==> src/rtl/dbg_pkg.sv <==
// rtl/dbg_pkg.sv - command codes, FSM states and reply buffer sizing for spi_dbg_ctrl
package dbg_pkg;

  localparam logic [7:0] CMD_NOP        = 8'h00;
  localparam logic [7:0] CMD_ECHO       = 8'h01;
  localparam logic [7:0] CMD_LED_TOGGLE = 8'h02;
  localparam logic [7:0] CMD_CLK_RUN    = 8'h03;
  localparam logic [7:0] CMD_CLK_HALT   = 8'h04;
  localparam logic [7:0] CMD_CLK_STEP   = 8'h05;
  localparam logic [7:0] CMD_READ_PC    = 8'h06;
  localparam logic [7:0] CMD_READ_REG   = 8'h07;
  localparam logic [7:0] CMD_FLASH_BUSY = 8'h08;
  localparam logic [7:0] CMD_READ_FETCH = 8'h09;
  localparam logic [7:0] CMD_PING       = 8'hCC;

  localparam int BUF_W = 128;
  localparam int CNT_W = 4;

  typedef enum logic [2:0] {
    ST_IDLE,
    ST_ECHO,
    ST_READ_REG,
    ST_REG_CAPTURE,
    ST_REPLYING
  } state_t;

endpackage

==> src/rtl/dbg_reply_shifter.sv <==
// rtl/dbg_reply_shifter.sv - multi-byte reply buffer, emits bytes MSB first
module dbg_reply_shifter
  import dbg_pkg::*;
(
  input  logic             clk,
  input  logic             rst,
  input  logic             clear,
  input  logic             load,
  input  logic [BUF_W-1:0] load_data,
  input  logic [CNT_W-1:0] load_count,
  input  logic             shift,
  output logic [7:0]       cur_byte,
  output logic             last
);

  logic [BUF_W-1:0] buffer;
  logic [CNT_W-1:0] count;

  always_ff @(posedge clk) begin
    if (rst || clear) begin
      buffer <= '0;
      count  <= '0;
    end else if (load) begin
      buffer <= load_data;
      count  <= load_count;
    end else if (shift && count != '0) begin
      count <= count - 1'b1;
    end
  end

  // Byte index count-1 selects the next unsent byte, highest first.
  assign cur_byte = buffer[{count - 4'd1, 3'b000} +: 8];
  assign last     = (count == 4'd1);

endmodule

==> src/rtl/spi_dbg_ctrl.sv <==
// rtl/spi_dbg_ctrl.sv - SPI debug command decoder: core clock control, readback replies
module spi_dbg_ctrl
  import dbg_pkg::*;
#(
  parameter int XLEN    = 64,
  parameter int FETCH_W = 112
) (
  input  logic               clk,
  input  logic               rst,
  input  logic               recv_ready,
  input  logic [7:0]         recv_data,
  input  logic               frame_end,
  output logic [7:0]         send_data,
  output logic               core_clk_enable,
  output logic               core_clk_pulse,
  output logic               led_toggle,
  output logic [4:0]         reg_read_sel,
  input  logic [XLEN-1:0]    reg_read_data,
  input  logic [XLEN-1:0]    reg_pc,
  input  logic [FETCH_W-1:0] fetch_instr
);

  state_t           state, state_next;
  logic [7:0]       send_next;
  logic             en_next, pulse_next, led_next;
  logic [4:0]       sel_next;
  logic             sh_clear, sh_load, sh_shift, sh_last;
  logic [BUF_W-1:0] sh_data;
  logic [CNT_W-1:0] sh_count;
  logic [7:0]       sh_byte;

  dbg_reply_shifter u_shifter (
    .clk        (clk),
    .rst        (rst),
    .clear      (sh_clear),
    .load       (sh_load),
    .load_data  (sh_data),
    .load_count (sh_count),
    .shift      (sh_shift),
    .cur_byte   (sh_byte),
    .last       (sh_last)
  );

  always_ff @(posedge clk) begin
    if (rst) begin
      state           <= ST_IDLE;
      send_data       <= 8'h00;
      core_clk_enable <= 1'b1;
      core_clk_pulse  <= 1'b0;
      led_toggle      <= 1'b0;
      reg_read_sel    <= 5'd0;
    end else begin
      state           <= state_next;
      send_data       <= send_next;
      core_clk_enable <= en_next;
      core_clk_pulse  <= pulse_next;
      led_toggle      <= led_next;
      reg_read_sel    <= sel_next;
    end
  end

  always_comb begin
    state_next = state;
    send_next  = send_data;
    en_next    = core_clk_enable;
    pulse_next = core_clk_pulse;
    led_next   = led_toggle;
    sel_next   = reg_read_sel;
    sh_clear   = 1'b0;
    sh_load    = 1'b0;
    sh_shift   = 1'b0;
    sh_data    = '0;
    sh_count   = '0;

    case (state)
      ST_IDLE: begin
        if (recv_ready) begin
          send_next = 8'h00;
          case (recv_data)
            CMD_NOP:        ;
            CMD_ECHO:       begin send_next = 8'h01; state_next = ST_ECHO; end
            CMD_LED_TOGGLE: led_next = ~led_toggle;
            CMD_CLK_RUN:    en_next = 1'b1;
            CMD_CLK_HALT:   en_next = 1'b0;
            CMD_CLK_STEP:   pulse_next = ~core_clk_pulse;
            CMD_READ_PC: begin
              sh_load    = 1'b1;
              sh_data    = BUF_W'(reg_pc);
              sh_count   = 4'd8;
              state_next = ST_REPLYING;
            end
            CMD_READ_REG:   state_next = ST_READ_REG;
            CMD_FLASH_BUSY: send_next = 8'hFF;
            CMD_READ_FETCH: begin
              sh_load    = 1'b1;
              sh_data    = BUF_W'(fetch_instr);
              sh_count   = 4'd14;
              state_next = ST_REPLYING;
            end
            CMD_PING:       send_next = 8'hCC;
            default:        send_next = 8'hFF;
          endcase
        end
      end
      ST_ECHO: begin
        if (recv_ready) begin
          send_next  = recv_data;
          state_next = ST_IDLE;
        end
      end
      ST_READ_REG: begin
        if (recv_ready) begin
          sel_next   = recv_data[4:0];
          send_next  = 8'h00;
          state_next = ST_REG_CAPTURE;
        end
      end
      ST_REG_CAPTURE: begin
        // reg_read_sel was registered last cycle, so reg_read_data is now valid.
        sh_load    = 1'b1;
        sh_data    = BUF_W'(reg_read_data);
        sh_count   = 4'd8;
        state_next = ST_REPLYING;
      end
      ST_REPLYING: begin
        if (recv_ready) begin
          send_next = sh_byte;
          sh_shift  = 1'b1;
          if (sh_last) state_next = ST_IDLE;
        end
      end
      default: state_next = ST_IDLE;
    endcase

    // End of frame aborts any transaction; clock/LED side effects above still stand.
    if (frame_end) begin
      state_next = ST_IDLE;
      send_next  = 8'h00;
      sel_next   = reg_read_sel;
      sh_clear   = 1'b1;
      sh_load    = 1'b0;
      sh_shift   = 1'b0;
    end
  end

endmodule
==> config.mk <==
export PLATFORM = asap7
export DESIGN_NAME = spi_dbg_ctrl
export DESIGN_NICKNAME = d
export VERILOG_FILES = /design/src/rtl/dbg_pkg.sv /design/src/rtl/dbg_reply_shifter.sv /design/src/rtl/spi_dbg_ctrl.sv
export SDC_FILE = /design/constraint.sdc
export NUM_CORES = 1
export LEC_CHECK = 0
export BUFFER_PORTS_ARGS = -buffer_cell BUFx2_ASAP7_75t_R
export CAP_MARGIN = 20
export CORE_MARGIN = 1.2
export CORE_UTILIZATION = 58
export CORNER = WC
export DETAILED_ROUTE_END_ITERATION = 12
export PLACE_DENSITY = 0.95
export SYNTH_ARGS = -nofsm -noshare
export SYNTH_HDL_FRONTEND = slang
export SYNTH_SLANG_ARGS = --single-unit
==> constraint.sdc <==
# times in ps, capacitances in fF
create_clock -name clk -period 1020 [get_ports clk]
set_input_delay 51 -clock clk [delete_from_list [all_inputs] [get_ports clk]]
set_output_delay 51 -clock clk [all_outputs]
set_load 2 [all_outputs]
==> results.md, run 1 <==
Run status:
- The run finished with clean final reports.

Job:
- The count of max-cap constraint violations is 0.

Routing:
- The total length of routed wires is 3.32 mm.
- The total number of vias is 11051.
- After detailed routing, the M3 layer carries 1.57 mm of wire.
- The routed wire length per instance is 2.37 um.
- The initial DRC count is 473.
- The number of nets with antenna violations after routing is 0.
- The post-route M2 wirelength is 1.01 mm.
- The count of TritonRoute iterations in the first routing pass is 6.
- The detailed-routed wire length on M4 is 524 um.
- The DRC violations left is 0.
- The mean number of vias per cell is 7.90.

Clock network:
- Once the clock tree was built, the resizer swapped 0 gates to a different size.
- The TritonCTS clock tree is built.
- The clock passes through at most 2 buffers.
- Clock-pin slew was measured on the worst setup and hold paths at 23 ps.
- Clock tree synthesis inserted a total of 17 buffers.
- The latest clock arrival within the worst-skew pair is 125 ps.
- The clock tree root buffer cell is BUFx4_ASAP7_75t_R.
- In this run the number of H-tree levels came out at 4.
- The count of clock tree sinks is 135.

Setup path:
- The start of the worst register-to-register path is u_shifter.count[1].
- In this run the critical register-to-register path is captured at send_data[0].
- At the worst endpoint, the arrival time is 757 ps.
- The highest fanout seen on the critical path is 41.
- Across all register-to-register paths, the minimum setup slack is 379 ps.
- The worst setup path is of the flip-flop to flip-flop kind.
- The type of origin of the critical path is a flip-flop.
- The worst setup path is captured at a flip-flop.
- The worst register-to-register path has a depth of 6.
- The data required time at the worst endpoint is 1136 ps.

Global route:
- The sum of overflow across all layers after global routing is 0.
- The global-route wire length before repair is 5.02 mm.
- The combined global-route utilization of all metal layers is 13.8%.
- The largest net degree at the start of global routing is 97.
- The via count of the first global-routing pass was 10176.

Synth:
- Counting every net in the synthesized netlist gives 1262.
- The synthesized area divided by synthesized cell count is 0.117 um2.
- The proportion of synthesized chip area in sequential cells is 33.3%.
- The fraction of registers with async set or reset after synthesis is 0%.
- The netlist uses 32 different library cells.
- The leading area contributor after synthesis is DFFHQNx1_ASAP7_75t_R.
- After synthesis the cells add up to 118 um2.
- By area the synthesized netlist is led by DFFHQNx1_ASAP7_75t_R, AO32x1_ASAP7_75t_R, OA211x2_ASAP7_75t_R, BUFx2_ASAP7_75t_R, AO21x1_ASAP7_75t_R.
- The dominant register cell in the synthesized netlist is DFFHQNx1_ASAP7_75t_R.
- The share of Yosys cell area claimed by the top area cell type is 33.3%.
- The number of synthesized register bits is 135.
- The synthesis warning total is 1.
- The cell count after synthesis came out at 1010.

Power and ir drop:
- The power per cell area is 1960 nW/um2.
- The completed layout was analyzed and its total power is 0.284 mW.
- Across the VDD grid, the largest voltage drop is 0.964 mV.
- The static leakage power is 2010 nW.

Hold path:
- The worst hold path terminates at u_shifter.buffer[4].
- The depth of the worst hold-timing path is 3.
- The type of the most critical hold path is input port to flip-flop.
- The worst hold path begins at reg_pc[4].

Final layout:
- Cells with a size suffix above 1 make up 46.6% of the layout.
- The antenna cell count is 0.
- Cells fill 72.7% of the core in the end.
- Relative to the synthesized area, the layout overhead comes to 22.6%.
- The net total in the final layout is 1533.
- After filler insertion, the fill cell instance count of the layout stands at 916.

Floorplanning:
- The die area is 278 um2.
- In this run the count of I/O pins placed on the die edge is 268.
- For this configuration, the core starts out at a cell density of 59.3%.
- The chip height is 16.7 um.
- The core region is 199 um2.
- The floorplan die width is 16.7 um.
- The row count is 52.

Placed design:
- At the end of routability-driven placement, the weighted congestion stood at 0.600.
- The detailed-placement wirelength estimate is 2.29 mm.
- The port buffer count is 267.

Timing:
- At the pin with the least slew margin, the transition time is 308 ps.
- After routing, the total negative slack on setup checks comes to 0 ps.
- The ratio of final minimum period to clock period is 62.9%.
- The final setup skew is 7.39 ps.
- The number of pins with negative max-slew slack in the final report is 0.
- Setup repair after global routing left no endpoint under its margin.
- Measured against its own limit, the worst slew margin works out to 3.85%.
- The post-route minimum period is 641 ps.
- The number of endpoints failing setup at the final stage is 0.
- The final count of hold timing violations is 0.
- Derived from the worst setup path, the maximum achievable clock frequency is 1560 MHz.
[logic make-up after synthesis]
logic type | after synthesis | share of synthesized area, %
simple gates | 236 | 17.8
compound gates | 361 | 34.0
buf+inv | 270 | 13.9
xor+xnor | 7 | 0.950
flops | 135 | 33.3
fa+ha+maj | 1 | 0.111
[flip-flops by register name (all words and copies together) (netlist names)]
register,cells
send_data,8
core_clk_pulse,1
state,3
u_shifter.count,4
led_toggle,1
u_shifter.buffer,112
core_clk_enable,1
reg_read_sel,5
[stage by stage]
step                std cells  setup WS [ps]  hold slack, ps  instance area, um2
floorplan                1010            535            44.0                 118
global placement         1245            407            82.2                 131
detailed placement       1245            395            81.0                 131
CTS                      1392            399            2.36                 145
global route             1398            371           0.295                 145
finish                   1398            379            4.71                 145
[power breakdown]
group / switching (mW) / internal, mW
logic: 0.0112 / 0.0166
clock network: 0.0511 / 0.0785
registers: 0.000196 / 0.124
total: 0.0625 / 0.219
[worst max path at each step]
stage                       startpoint                    to  slack, ps  cells past startpoint
floorplan                     state[1]  u_shifter.buffer[31]        535                     10
global placement          recv_data[3]  u_shifter.buffer[77]        407                      8
detailed placement        recv_data[3]  u_shifter.buffer[93]        395                      8
CTS                 u_shifter.count[1]          send_data[0]        399                      6
global route        u_shifter.count[1]          send_data[0]        371                      6
finish              u_shifter.count[1]          send_data[0]        379                      6
[timing repair]
action                    4_1_cts  5_1_grt
hold buffers                  115        6
setup buffers                   0        0
hold endpoints to repair       86        6
[layer usage]
metal | vias to the layer above | global-route usage [%] | part of all wire [%]
M1 | 4143 | - | -
M2 | 5526 | 28.7 | 30
M3 | 1175 | 27.2 | 47
M4 | 205 | 5.35 | 16
M5 | 2 | 6.19 | 6.6
M6 | 0 | 0 | 0.030
M7 | - | 0 | 0
[cell usage in the layout (no fill, tap or decap), drive strengths merged]
master  count
AO22       34
INV       132
AND2       57
AO21       97
OR4         6
AND5        2
OAI22       3
AOI211      1
NOR2        9
DFFHQN    135
NAND2      96
OA211      97
AO221       7
OR5         5
OAI21       2
AO31        1
AOI21       1
OA21        5
AND3       25
AOI22       1
OR3        32
AND4        1
AO32      112
NOR3        1
MAJ         1
BUF       422
XOR2        1
OR2         2
XNOR2       6
[synth_stat cells (3+ instances only)]
cell / n
AND2x2_ASAP7_75t_R: 57
AND3x1_ASAP7_75t_R: 25
AO21x1_ASAP7_75t_R: 97
AO221x1_ASAP7_75t_R: 7
AO22x1_ASAP7_75t_R: 34
AO32x1_ASAP7_75t_R: 112
BUFx2_ASAP7_75t_R: 138
BUFx3_ASAP7_75t_R: 5
DFFHQNx1_ASAP7_75t_R: 135
INVx1_ASAP7_75t_R: 125
NAND2x1_ASAP7_75t_R: 96
NOR2x1_ASAP7_75t_R: 9
OA211x2_ASAP7_75t_R: 97
OA21x2_ASAP7_75t_R: 5
OAI22x1_ASAP7_75t_R: 3
OR3x1_ASAP7_75t_R: 32
OR4x1_ASAP7_75t_R: 6
OR5x1_ASAP7_75t_R: 5
XNOR2x2_ASAP7_75t_R: 6
[critical path: stages (launching register included)]
cell                  delay (ps)
DFFHQNx2_ASAP7_75t_R         172
INVx1_ASAP7_75t_R            152
OA211x2_ASAP7_75t_R          117
OR3x1_ASAP7_75t_R             50
OA211x2_ASAP7_75t_R           55
OR4x1_ASAP7_75t_R             56
AND3x1_ASAP7_75t_R            27
[cell type report]
| type | count | area (um2) | area share (%) |
|---|---|---|---|
| multi-input combinational | 605 | 62.5 | 43.1 |
| clock inverter | 7 | 0.642 | 0.443 |
| sequential | 135 | 39.4 | 27.2 |
| timing repair buffer | 397 | 29.1 | 20.1 |
| tap | 104 | 3.03 | 2.09 |
| clock buffer | 25 | 4.80 | 3.31 |
| inverter | 125 | 5.50 | 3.79 |
No activity file was read; power rests on OpenSTA's default activity.
==> run 2: changes to the inputs <==
--- a/config.mk
+++ b/config.mk
@@ -5,13 +5,14 @@
 export SDC_FILE = /design/constraint.sdc
 export NUM_CORES = 1
 export LEC_CHECK = 0
+export ABC_AREA = 1
 export BUFFER_PORTS_ARGS = -buffer_cell BUFx2_ASAP7_75t_R
 export CAP_MARGIN = 20
 export CORE_MARGIN = 1.2
-export CORE_UTILIZATION = 58
+export CORE_UTILIZATION = 55
 export CORNER = WC
 export DETAILED_ROUTE_END_ITERATION = 12
-export PLACE_DENSITY = 0.95
+export PLACE_DENSITY = 0.91
 export SYNTH_ARGS = -nofsm -noshare
 export SYNTH_HDL_FRONTEND = slang
 export SYNTH_SLANG_ARGS = --single-unit
==> constraint.sdc (replaced) <==
# times in ps, capacitances in fF
create_clock -name clk -period 630 [get_ports clk]
set_input_delay 31.5 -clock clk [delete_from_list [all_inputs] [get_ports clk]]
set_output_delay 31.5 -clock clk [all_outputs]
set_load 2 [all_outputs]
==> results.md, run 2 <==
Clock network:
- Buffers inserted during clock tree synthesis total 17.
- The clock passes through at most 2 buffers.
- Hold repair after CTS inserted 302 buffers.
- The count of clock tree sinks is 135.
- The cell sitting at the root of the clock tree is a BUFx4_ASAP7_75t_R.
- Clock-pin slew was measured on the worst setup and hold paths at 24 ps.
- The CTS H-tree depth is 4.
- The count of cells resized by post-cts repair is 0.
- The number of setup buffers added after CTS is 0.
- The latest clock arrival within the worst-skew pair is 129 ps.
- The TritonCTS clock tree is built.

Setup path:
- STA classifies the critical path endpoint as a flip-flop.
- The worst register-to-register path begins at state[1].
- The classification of the worst setup path is flip-flop to flip-flop.
- The cell with the largest stage delay on the worst path is DFFHQNx1_ASAP7_75t_R.
- On the worst path, the slowest cell contributes a delay of 112 ps.
- Across all register-to-register paths, the minimum setup slack is 32 ps.
- The endpoint arrival time on the critical path is 716 ps.
- The type of origin of the critical path is a flip-flop.
- STA puts the critical path data required time at 748 ps.
- In this run the critical register-to-register path is captured at u_shifter.buffer[16].
- The highest fanout seen on the critical path is 20.
- Counting cells, the worst reg-to-reg path comes to 10.
- Walking the worst path, the cells encountered are AND2x2 -> NAND2x1 -> NOR2x1 -> NAND3x2 -> INVx2 -> OAI21x1 -> BUFx6f -> AO21x1 -> AOI21x1 -> BUFx2.

Synth:
- Summed over its instances, the top area cell type makes up 29.8% of the synthesized netlist area.
- After synthesis the netlist holds a flip-flop and latch count of 135.
- For this run, the number of Yosys warnings is 1.
- Summing every instance area after synthesis gives 132 um2.
- The synthesized area divided by synthesized cell count is 0.115 um2.
- The net count after synthesis is 1403.
- DFFHQNx1_ASAP7_75t_R takes more of the synthesized area than any other cell.
- The number of distinct library cells after synthesis is 31.
- The dominant register cell in the synthesized netlist is DFFHQNx1_ASAP7_75t_R.
- In the post-synthesis netlist, the biggest area contributors are DFFHQNx1_ASAP7_75t_R, AOI21x1_ASAP7_75t_R, INVx1_ASAP7_75t_R, NAND2x1_ASAP7_75t_R, AOI22x1_ASAP7_75t_R.
- The most numerous cell in the Yosys netlist is INVx1_ASAP7_75t_R.
- Ranked by instance count, the synthesized netlist is headed by INVx1_ASAP7_75t_R, AOI21x1_ASAP7_75t_R, DFFHQNx1_ASAP7_75t_R.
- After synthesis, the share of flip-flops with an asynchronous set or reset is 0%.
- Counting every instance in the synthesized netlist gives 1151.
- The proportion of synthesized chip area in sequential cells is 29.8%.

Placed design:
- The port buffer count is 267.
- The detailed-placement wirelength estimate is 2.39 mm.
- The global placement routability congestion is 0.587.
- The area after detailed placement is 150 um2.

Floorplanning:
- The die is 17.9 um tall.
- The number of placed I/O pins is 268.
- Measured along the x axis, the die boundary spans 17.9 um.
- The initial cell density of the core is 56.5%.
- The row count is 56.
- The floorplan step defined a die boundary enclosing 320 um2.
- In this run the standard cell core region covers 234 um2.

Final layout:
- The library cells used most frequently in the layout, excluding fill and tap cells, are BUFx2_ASAP7_75t_R, INVx1_ASAP7_75t_R, AOI21x1_ASAP7_75t_R, DFFHQNx1_ASAP7_75t_R, NAND2x1_ASAP7_75t_R.
- The number of inserted filler cells in the final layout is 911.
- Cells with a size suffix above 1 make up 43.3% of the layout.
- The net total in the final layout is 1989.
- With fillers left out, the area of the finished cells amounts to 182 um2.
- The antenna cell count is 0.
- The most common cell after layout, fill and taps aside is BUFx2_ASAP7_75t_R.
- The register ranked first by flip-flop count is u_shifter.buffer.
- The largest registers in the layout are u_shifter.buffer: 112 flops, send_data: 8 flops, reg_read_sel: 5 flops.
- The register with the most flip-flops in the layout has 112 of them.
- From synthesis to final layout, the design area changed by 38.0%.

Global route:
- Entering global routing, the biggest net connects 70 pins.
- The combined global-route utilization of all metal layers is 14.2%.
- The global-route wire length before repair is 5.96 mm.
- The layer flagged by global routing as most heavily used is M3.
- The M2 track demand over resource in global routing is 27.0%.
- The via count of the first global-routing pass is 12421.
- The sum of overflow across all layers after global routing is 0.
- In the global route stage, M4 resource usage came out at 4.76%.
- The M3 layer usage reported by global route is 31.8%.

Hold path:
- The worst hold path was traced through 5 stages.
- In this run the most critical hold path is launched from fetch_instr[38].
- For hold timing, the worst endpoint is u_shifter.buffer[38].
- In this run the worst hold path is classified as input port to flip-flop.

Routing:
- After detailed routing, the average wire length per cell comes to 2.19 um.
- After detailed routing, the number of vias per cell comes to 7.04.
- The total length of routed wires is 4.07 mm.
- The count of TritonRoute iterations in the first routing pass is 5.
- The final route contains 13099 vias.
- The DRC violations left is 0.
- After the first detailed-routing iteration, the DRC count stood at 265.
- The detail route stage leaves a number of antenna-violating nets equal to 0.

Timing:
- The worst pin sits at a relative slew slack of 16.5%.
- The fmax is 1670 MHz.
- The final count of hold timing violations is 0.
- The ratio of final minimum period to clock period is 94.9%.
- Setup repair after global routing left no endpoint under its margin.
- For the finished layout, the period the worst path requires is 598 ps.
- Clock skew on the completed layout was measured at 11.9 ps.
- The setup total negative slack is 0 ps.
- For the pin with the worst max-slew slack, the measured transition is 267 ps.
- The number of pins with negative max-slew slack in the final report is 0.
- The number of endpoints failing setup at the final stage is 0.

Run status:
- The flow ran to the end, and the final reports show no timing, DRC or antenna violations.

Power and ir drop:
- Power spread over the standard cell area amounts to 2670 nW/um2.
- The static leakage power is 2370 nW.
- The maximum VDD drop is 1.68 mV.

Job:
- Across the run, the number of max-cap violations was 0.
[run 2: cell types whose count changed after synthesis, moves of 42 or more]
cell                 previous run  this run
OAI21x1_ASAP7_75t_R             2        63
AND2x2_ASAP7_75t_R             57         7
AOI21x1_ASAP7_75t_R             1       142
AO32x1_ASAP7_75t_R            112         0
AOI22x1_ASAP7_75t_R             1        58
AO21x1_ASAP7_75t_R             97        52
BUFx2_ASAP7_75t_R             138        65
OA211x2_ASAP7_75t_R            97         6
INVx1_ASAP7_75t_R             125       237
OA21x2_ASAP7_75t_R              5        47
[run 2: cells by family after synthesis]
kind of cell,after synthesis,synth area share (%)
compound gates,436,39.0
simple gates,249,17.2
xor+xnor,4,0.486
flops,135,29.8
buf+inv,327,13.5
[run 2: stage by stage]
step / total power [mW] / worst slack, ps / utilization [%] / instances / hold slack [ps]
2_1_floorplan: 0.226 / 175 / - / 1151 / 45.3
3_3_place_gp: 0.249 / 98.1 / 64.4 / 1471 / 77.1
3_5_place_dp: 0.250 / 90.8 / 64.4 / 1471 / 77.9
4_1_cts: 0.480 / 45.5 / 76.2 / 1804 / -33.4
5_1_grt: 0.496 / 10.6 / 78.0 / 1861 / 0.0729
6_report: 0.487 / 31.9 / 78.0 / 1861 / 1.27
[run 2: critical path: cells and delay by family, from the launching register on]
kind | cells | cell delay [ps]
AO/OA/AOI/OAI | 3 | 165
buffers and inverters | 3 | 136
flip-flops | 1 | 112
AND/OR/NAND/NOR | 4 | 169
[run 2: report_power, final]
group          switching [mW]  internal [mW]
clock network          0.0854          0.137
registers            0.000401          0.201
logic                  0.0261         0.0353
total                   0.112          0.373
[run 2: worst max-delay path by stage]
stage          startpoint              endpoint  slack [ps]  cells past startpoint
2_1_floorplan    state[1]  u_shifter.buffer[53]         175                      9
3_3_place_gp     state[1]  u_shifter.buffer[83]          98                      9
3_5_place_dp     state[1]  u_shifter.buffer[93]          91                      9
4_1_cts          state[1]  u_shifter.buffer[11]          45                     10
5_1_grt          state[1]  u_shifter.buffer[16]          11                     10
6_report         state[1]  u_shifter.buffer[16]          32                     10
[run 2: area by class of cell]
type	instances	area, um2	area share, %
clock inverter	7	0.598	0.328
multi-input combinational	689	74.8	41.1
inverter	243	10.8	5.91
timing repair buffer	651	48.2	26.5
tap	112	3.27	1.79
sequential	135	39.4	21.6
clock buffer	24	5.09	2.79
[run 2: routing by layer]
layer / vias to the layer above / wire, um
M1: 4979 / -
M2: 6778 / 1190
M3: 1101 / 2140
M4: 241 / 481
M5: 0 / 261
M6: 0 / 0
M7: - / 0
==> run 3: changes to the inputs <==
--- a/config.mk
+++ b/config.mk
@@ -8,11 +8,13 @@
 export ABC_AREA = 1
 export BUFFER_PORTS_ARGS = -buffer_cell BUFx2_ASAP7_75t_R
 export CAP_MARGIN = 20
+export CELL_PAD_IN_SITES_DETAIL_PLACEMENT = 0
+export CELL_PAD_IN_SITES_GLOBAL_PLACEMENT = 1
 export CORE_MARGIN = 1.2
-export CORE_UTILIZATION = 55
+export CORE_UTILIZATION = 41
 export CORNER = WC
 export DETAILED_ROUTE_END_ITERATION = 12
-export PLACE_DENSITY = 0.91
+export PLACE_DENSITY = 0.9
 export SYNTH_ARGS = -nofsm -noshare
 export SYNTH_HDL_FRONTEND = slang
 export SYNTH_SLANG_ARGS = --single-unit
==> results.md, run 3 (synthesized netlist as in run 2, its figures left out) <==
Power and ir drop:
- The static leakage power is 2370 nW.
- The sum of internal, switching and leakage power is 0.488 mW.
- IR analysis of the VDD net gives a maximum drop of 1.52 mV.
- The power per cell area is 2660 nW/um2.

Timing:
- For this run, the top clock speed supported by timing is 1710 MHz.
- At the pin with the least slew margin, the transition time is 264 ps.
- On the final layout, the worst hold slack is 1.34 ps.
- The number of endpoints failing setup at the final stage is 0.
- The final count of hold timing violations is 0.
- The final setup skew is 10.1 ps.
- The number of pins with negative max-slew slack in the final report is 0.
- Setup repair after global routing left no endpoint under its margin.
- The normalized max-slew margin is 17.4%.
- The least setup slack across all paths after layout is 45.6 ps.
- The ratio of final minimum period to clock period is 92.8%.
- The post-route minimum period is 584 ps.
- After routing, the total negative slack on setup checks comes to 0 ps.

Clock network:
- After clock tree synthesis, the setup repair step added 0 buffers.
- In this run, post-CTS hold repair placed 306 buffers.
- Counting along the longest clock path gives a buffer depth of 2.
- The TritonCTS clock tree is built.
- The clock-pin slew on the worst setup and hold paths is 24 ps.
- Clock tree synthesis selected as its root buffer the cell BUFx4_ASAP7_75t_R.
- The latest clock arrival within the worst-skew pair is 127 ps.
- CTS saw 135 sinks.
- The CTS H-tree depth is 4.
- The count of cells resized by post-cts repair is 0.
- Clock tree synthesis inserted a total of 17 buffers.

Routing:
- In the routed layout, each cell is associated on average with a via count of 6.50.
- Dividing the detail-routed wire length by the instance count gives 1.87 um.
- The M3 routed wirelength is 1.72 mm.
- The detail route stage leaves a number of antenna-violating nets equal to 0.
- After detailed routing, the total wire length is 3.52 mm.
- Detailed routing inserted a total of 12242 vias.
- The count of TritonRoute iterations in the first routing pass is 4.
- In the routed design, unresolved DRC markers number 0.
- After the first detailed-routing iteration, the DRC count stood at 213.
- The detailed-routed wire length on M4 is 360 um.
- The post-route M2 wirelength is 1.24 mm.

Floorplanning:
- For this configuration, the core starts out at a cell density of 42.1%.
- The row count is 65.
- The floorplan step defined a die boundary enclosing 414 um2.
- In this run the count of I/O pins placed on the die edge is 268.
- The die is 20.3 um tall.
- The core region area is 314 um2.
- The floorplan die width is 20.3 um.

Final layout:
- In the final design database the tool counted 1992 nets.
- The area growth from synthesis to final layout is 39.1%.
- For this run, the share of the core covered by cells in the final layout is 58.5%.
- Ranked by flip-flop count, first place goes to u_shifter.buffer.
- The most common cell after layout, fill and taps aside is BUFx2_ASAP7_75t_R.
- In the layout the commonest cells are BUFx2_ASAP7_75t_R, INVx1_ASAP7_75t_R, AOI21x1_ASAP7_75t_R, DFFHQNx1_ASAP7_75t_R, NAND2x1_ASAP7_75t_R.
- The count of non-filler cells in the finished layout is 1883.
- The number of inserted filler cells in the final layout is 1686.
- The antenna cell count is 0.
- Of the cells placed in the final design, the portion with a size suffix greater than 1 is 43.5%.
- The finished layout cell area is 184 um2.
- The flip-flop count of the largest register, all copies and words added is 112.
- The largest registers in the layout are u_shifter.buffer: 112 flops, send_data: 8 flops, reg_read_sel: 5 flops.

Global route:
- The via count of the first global-routing pass is 11847.
- Global routing finished with a remaining overflow of 0.
- The global-route wire length before repair is 5.53 mm.
- The largest net degree at the start of global routing is 66.
- Global routing consumed, over all layers together, 10.2% of the routing resources.

Setup path:
- The data required time at the worst endpoint is 733 ps.
- For this design, the slowest cell found on the critical path is DFFHQNx1_ASAP7_75t_R.
- In this run the worst path has a maximum fanout of 65.
- For this run, the slowest stage of the critical path takes 112 ps.
- The cell with the most instances on the worst path is BUFx2_ASAP7_75t_R.
- The endpoint type of the worst setup path is a flip-flop.
- The worst setup path is launched from a flip-flop.
- The signal on the critical path passes through INVx1 -> OR3x1 -> NOR2x1 -> BUFx5 -> AOI22x1 -> OA21x2 -> BUFx2 -> AOI21x1 -> BUFx2.
- At the worst endpoint, the arrival time is 687 ps.
- The classification of the worst setup path is flip-flop to flip-flop.
- For the worst flop-to-flop path, the logic depth is 9.

Placed design:
- The global placement routability congestion is 0.563.
- The cell total after placement is 1485.
- Prior to clock tree synthesis, the placed netlist has a worst setup slack of 117 ps.
- During placement, the flow inserted port buffers numbering 267.
- The area after detailed placement is 150 um2.
- Detailed placement ended at an HPWL of 2.54 mm.

Job:
- The count of max-cap constraint violations is 0.

Run status:
- The run finished with clean final reports.

Hold path:
- The type of the most critical hold path is input port to flip-flop.
- Counting instances, the worst hold path has a depth of 5.
## run 3: worst paths after layout
check	startpoint	end	slack [ps]
setup reg to reg	state[1]	u_shifter.buffer[47]	46
setup / recovery	state[1]	u_shifter.buffer[47]	46
hold / removal	recv_ready	state[0]	1
hold reg to reg	u_shifter.buffer[65]	u_shifter.buffer[65]	78
## run 3: final cells by class
cell class / count / area (um2) / share of cell area, %
clock buffer: 22 / 4.59 / 2.50
clock inverter: 10 / 2.03 / 1.10
inverter: 243 / 10.8 / 5.86
multi-input combinational: 689 / 74.8 / 40.8
sequential: 135 / 39.4 / 21.4
tap: 130 / 3.79 / 2.06
timing repair buffer: 654 / 48.2 / 26.3
## run 3: worst max-delay path, delay by kind of cell (launching register included)
| family | cells | cell delay [ps] |
|---|---|---|
| AOI/OAI and AO/OA | 3 | 101 |
| buffers and inverters | 4 | 176 |
| and+or+nand+nor | 2 | 105 |
| DFF | 1 | 112 |
## run 3: where the power goes
part           leakage (nW)  switching [mW]  total, mW  internal [mW]
Clock                   116          0.0947      0.225          0.130
Sequential              340        0.000456      0.201          0.201
Combinational          1910          0.0246     0.0620         0.0355
Total                  2370           0.120      0.488          0.366
## run 3: routing by layer
metal	share of wire [%]	GRT usage [%]
M7	0.057	0
M2	35	21.6
M5	5.7	3.56
M6	0	0
M4	10	3.90
M3	49	20.6
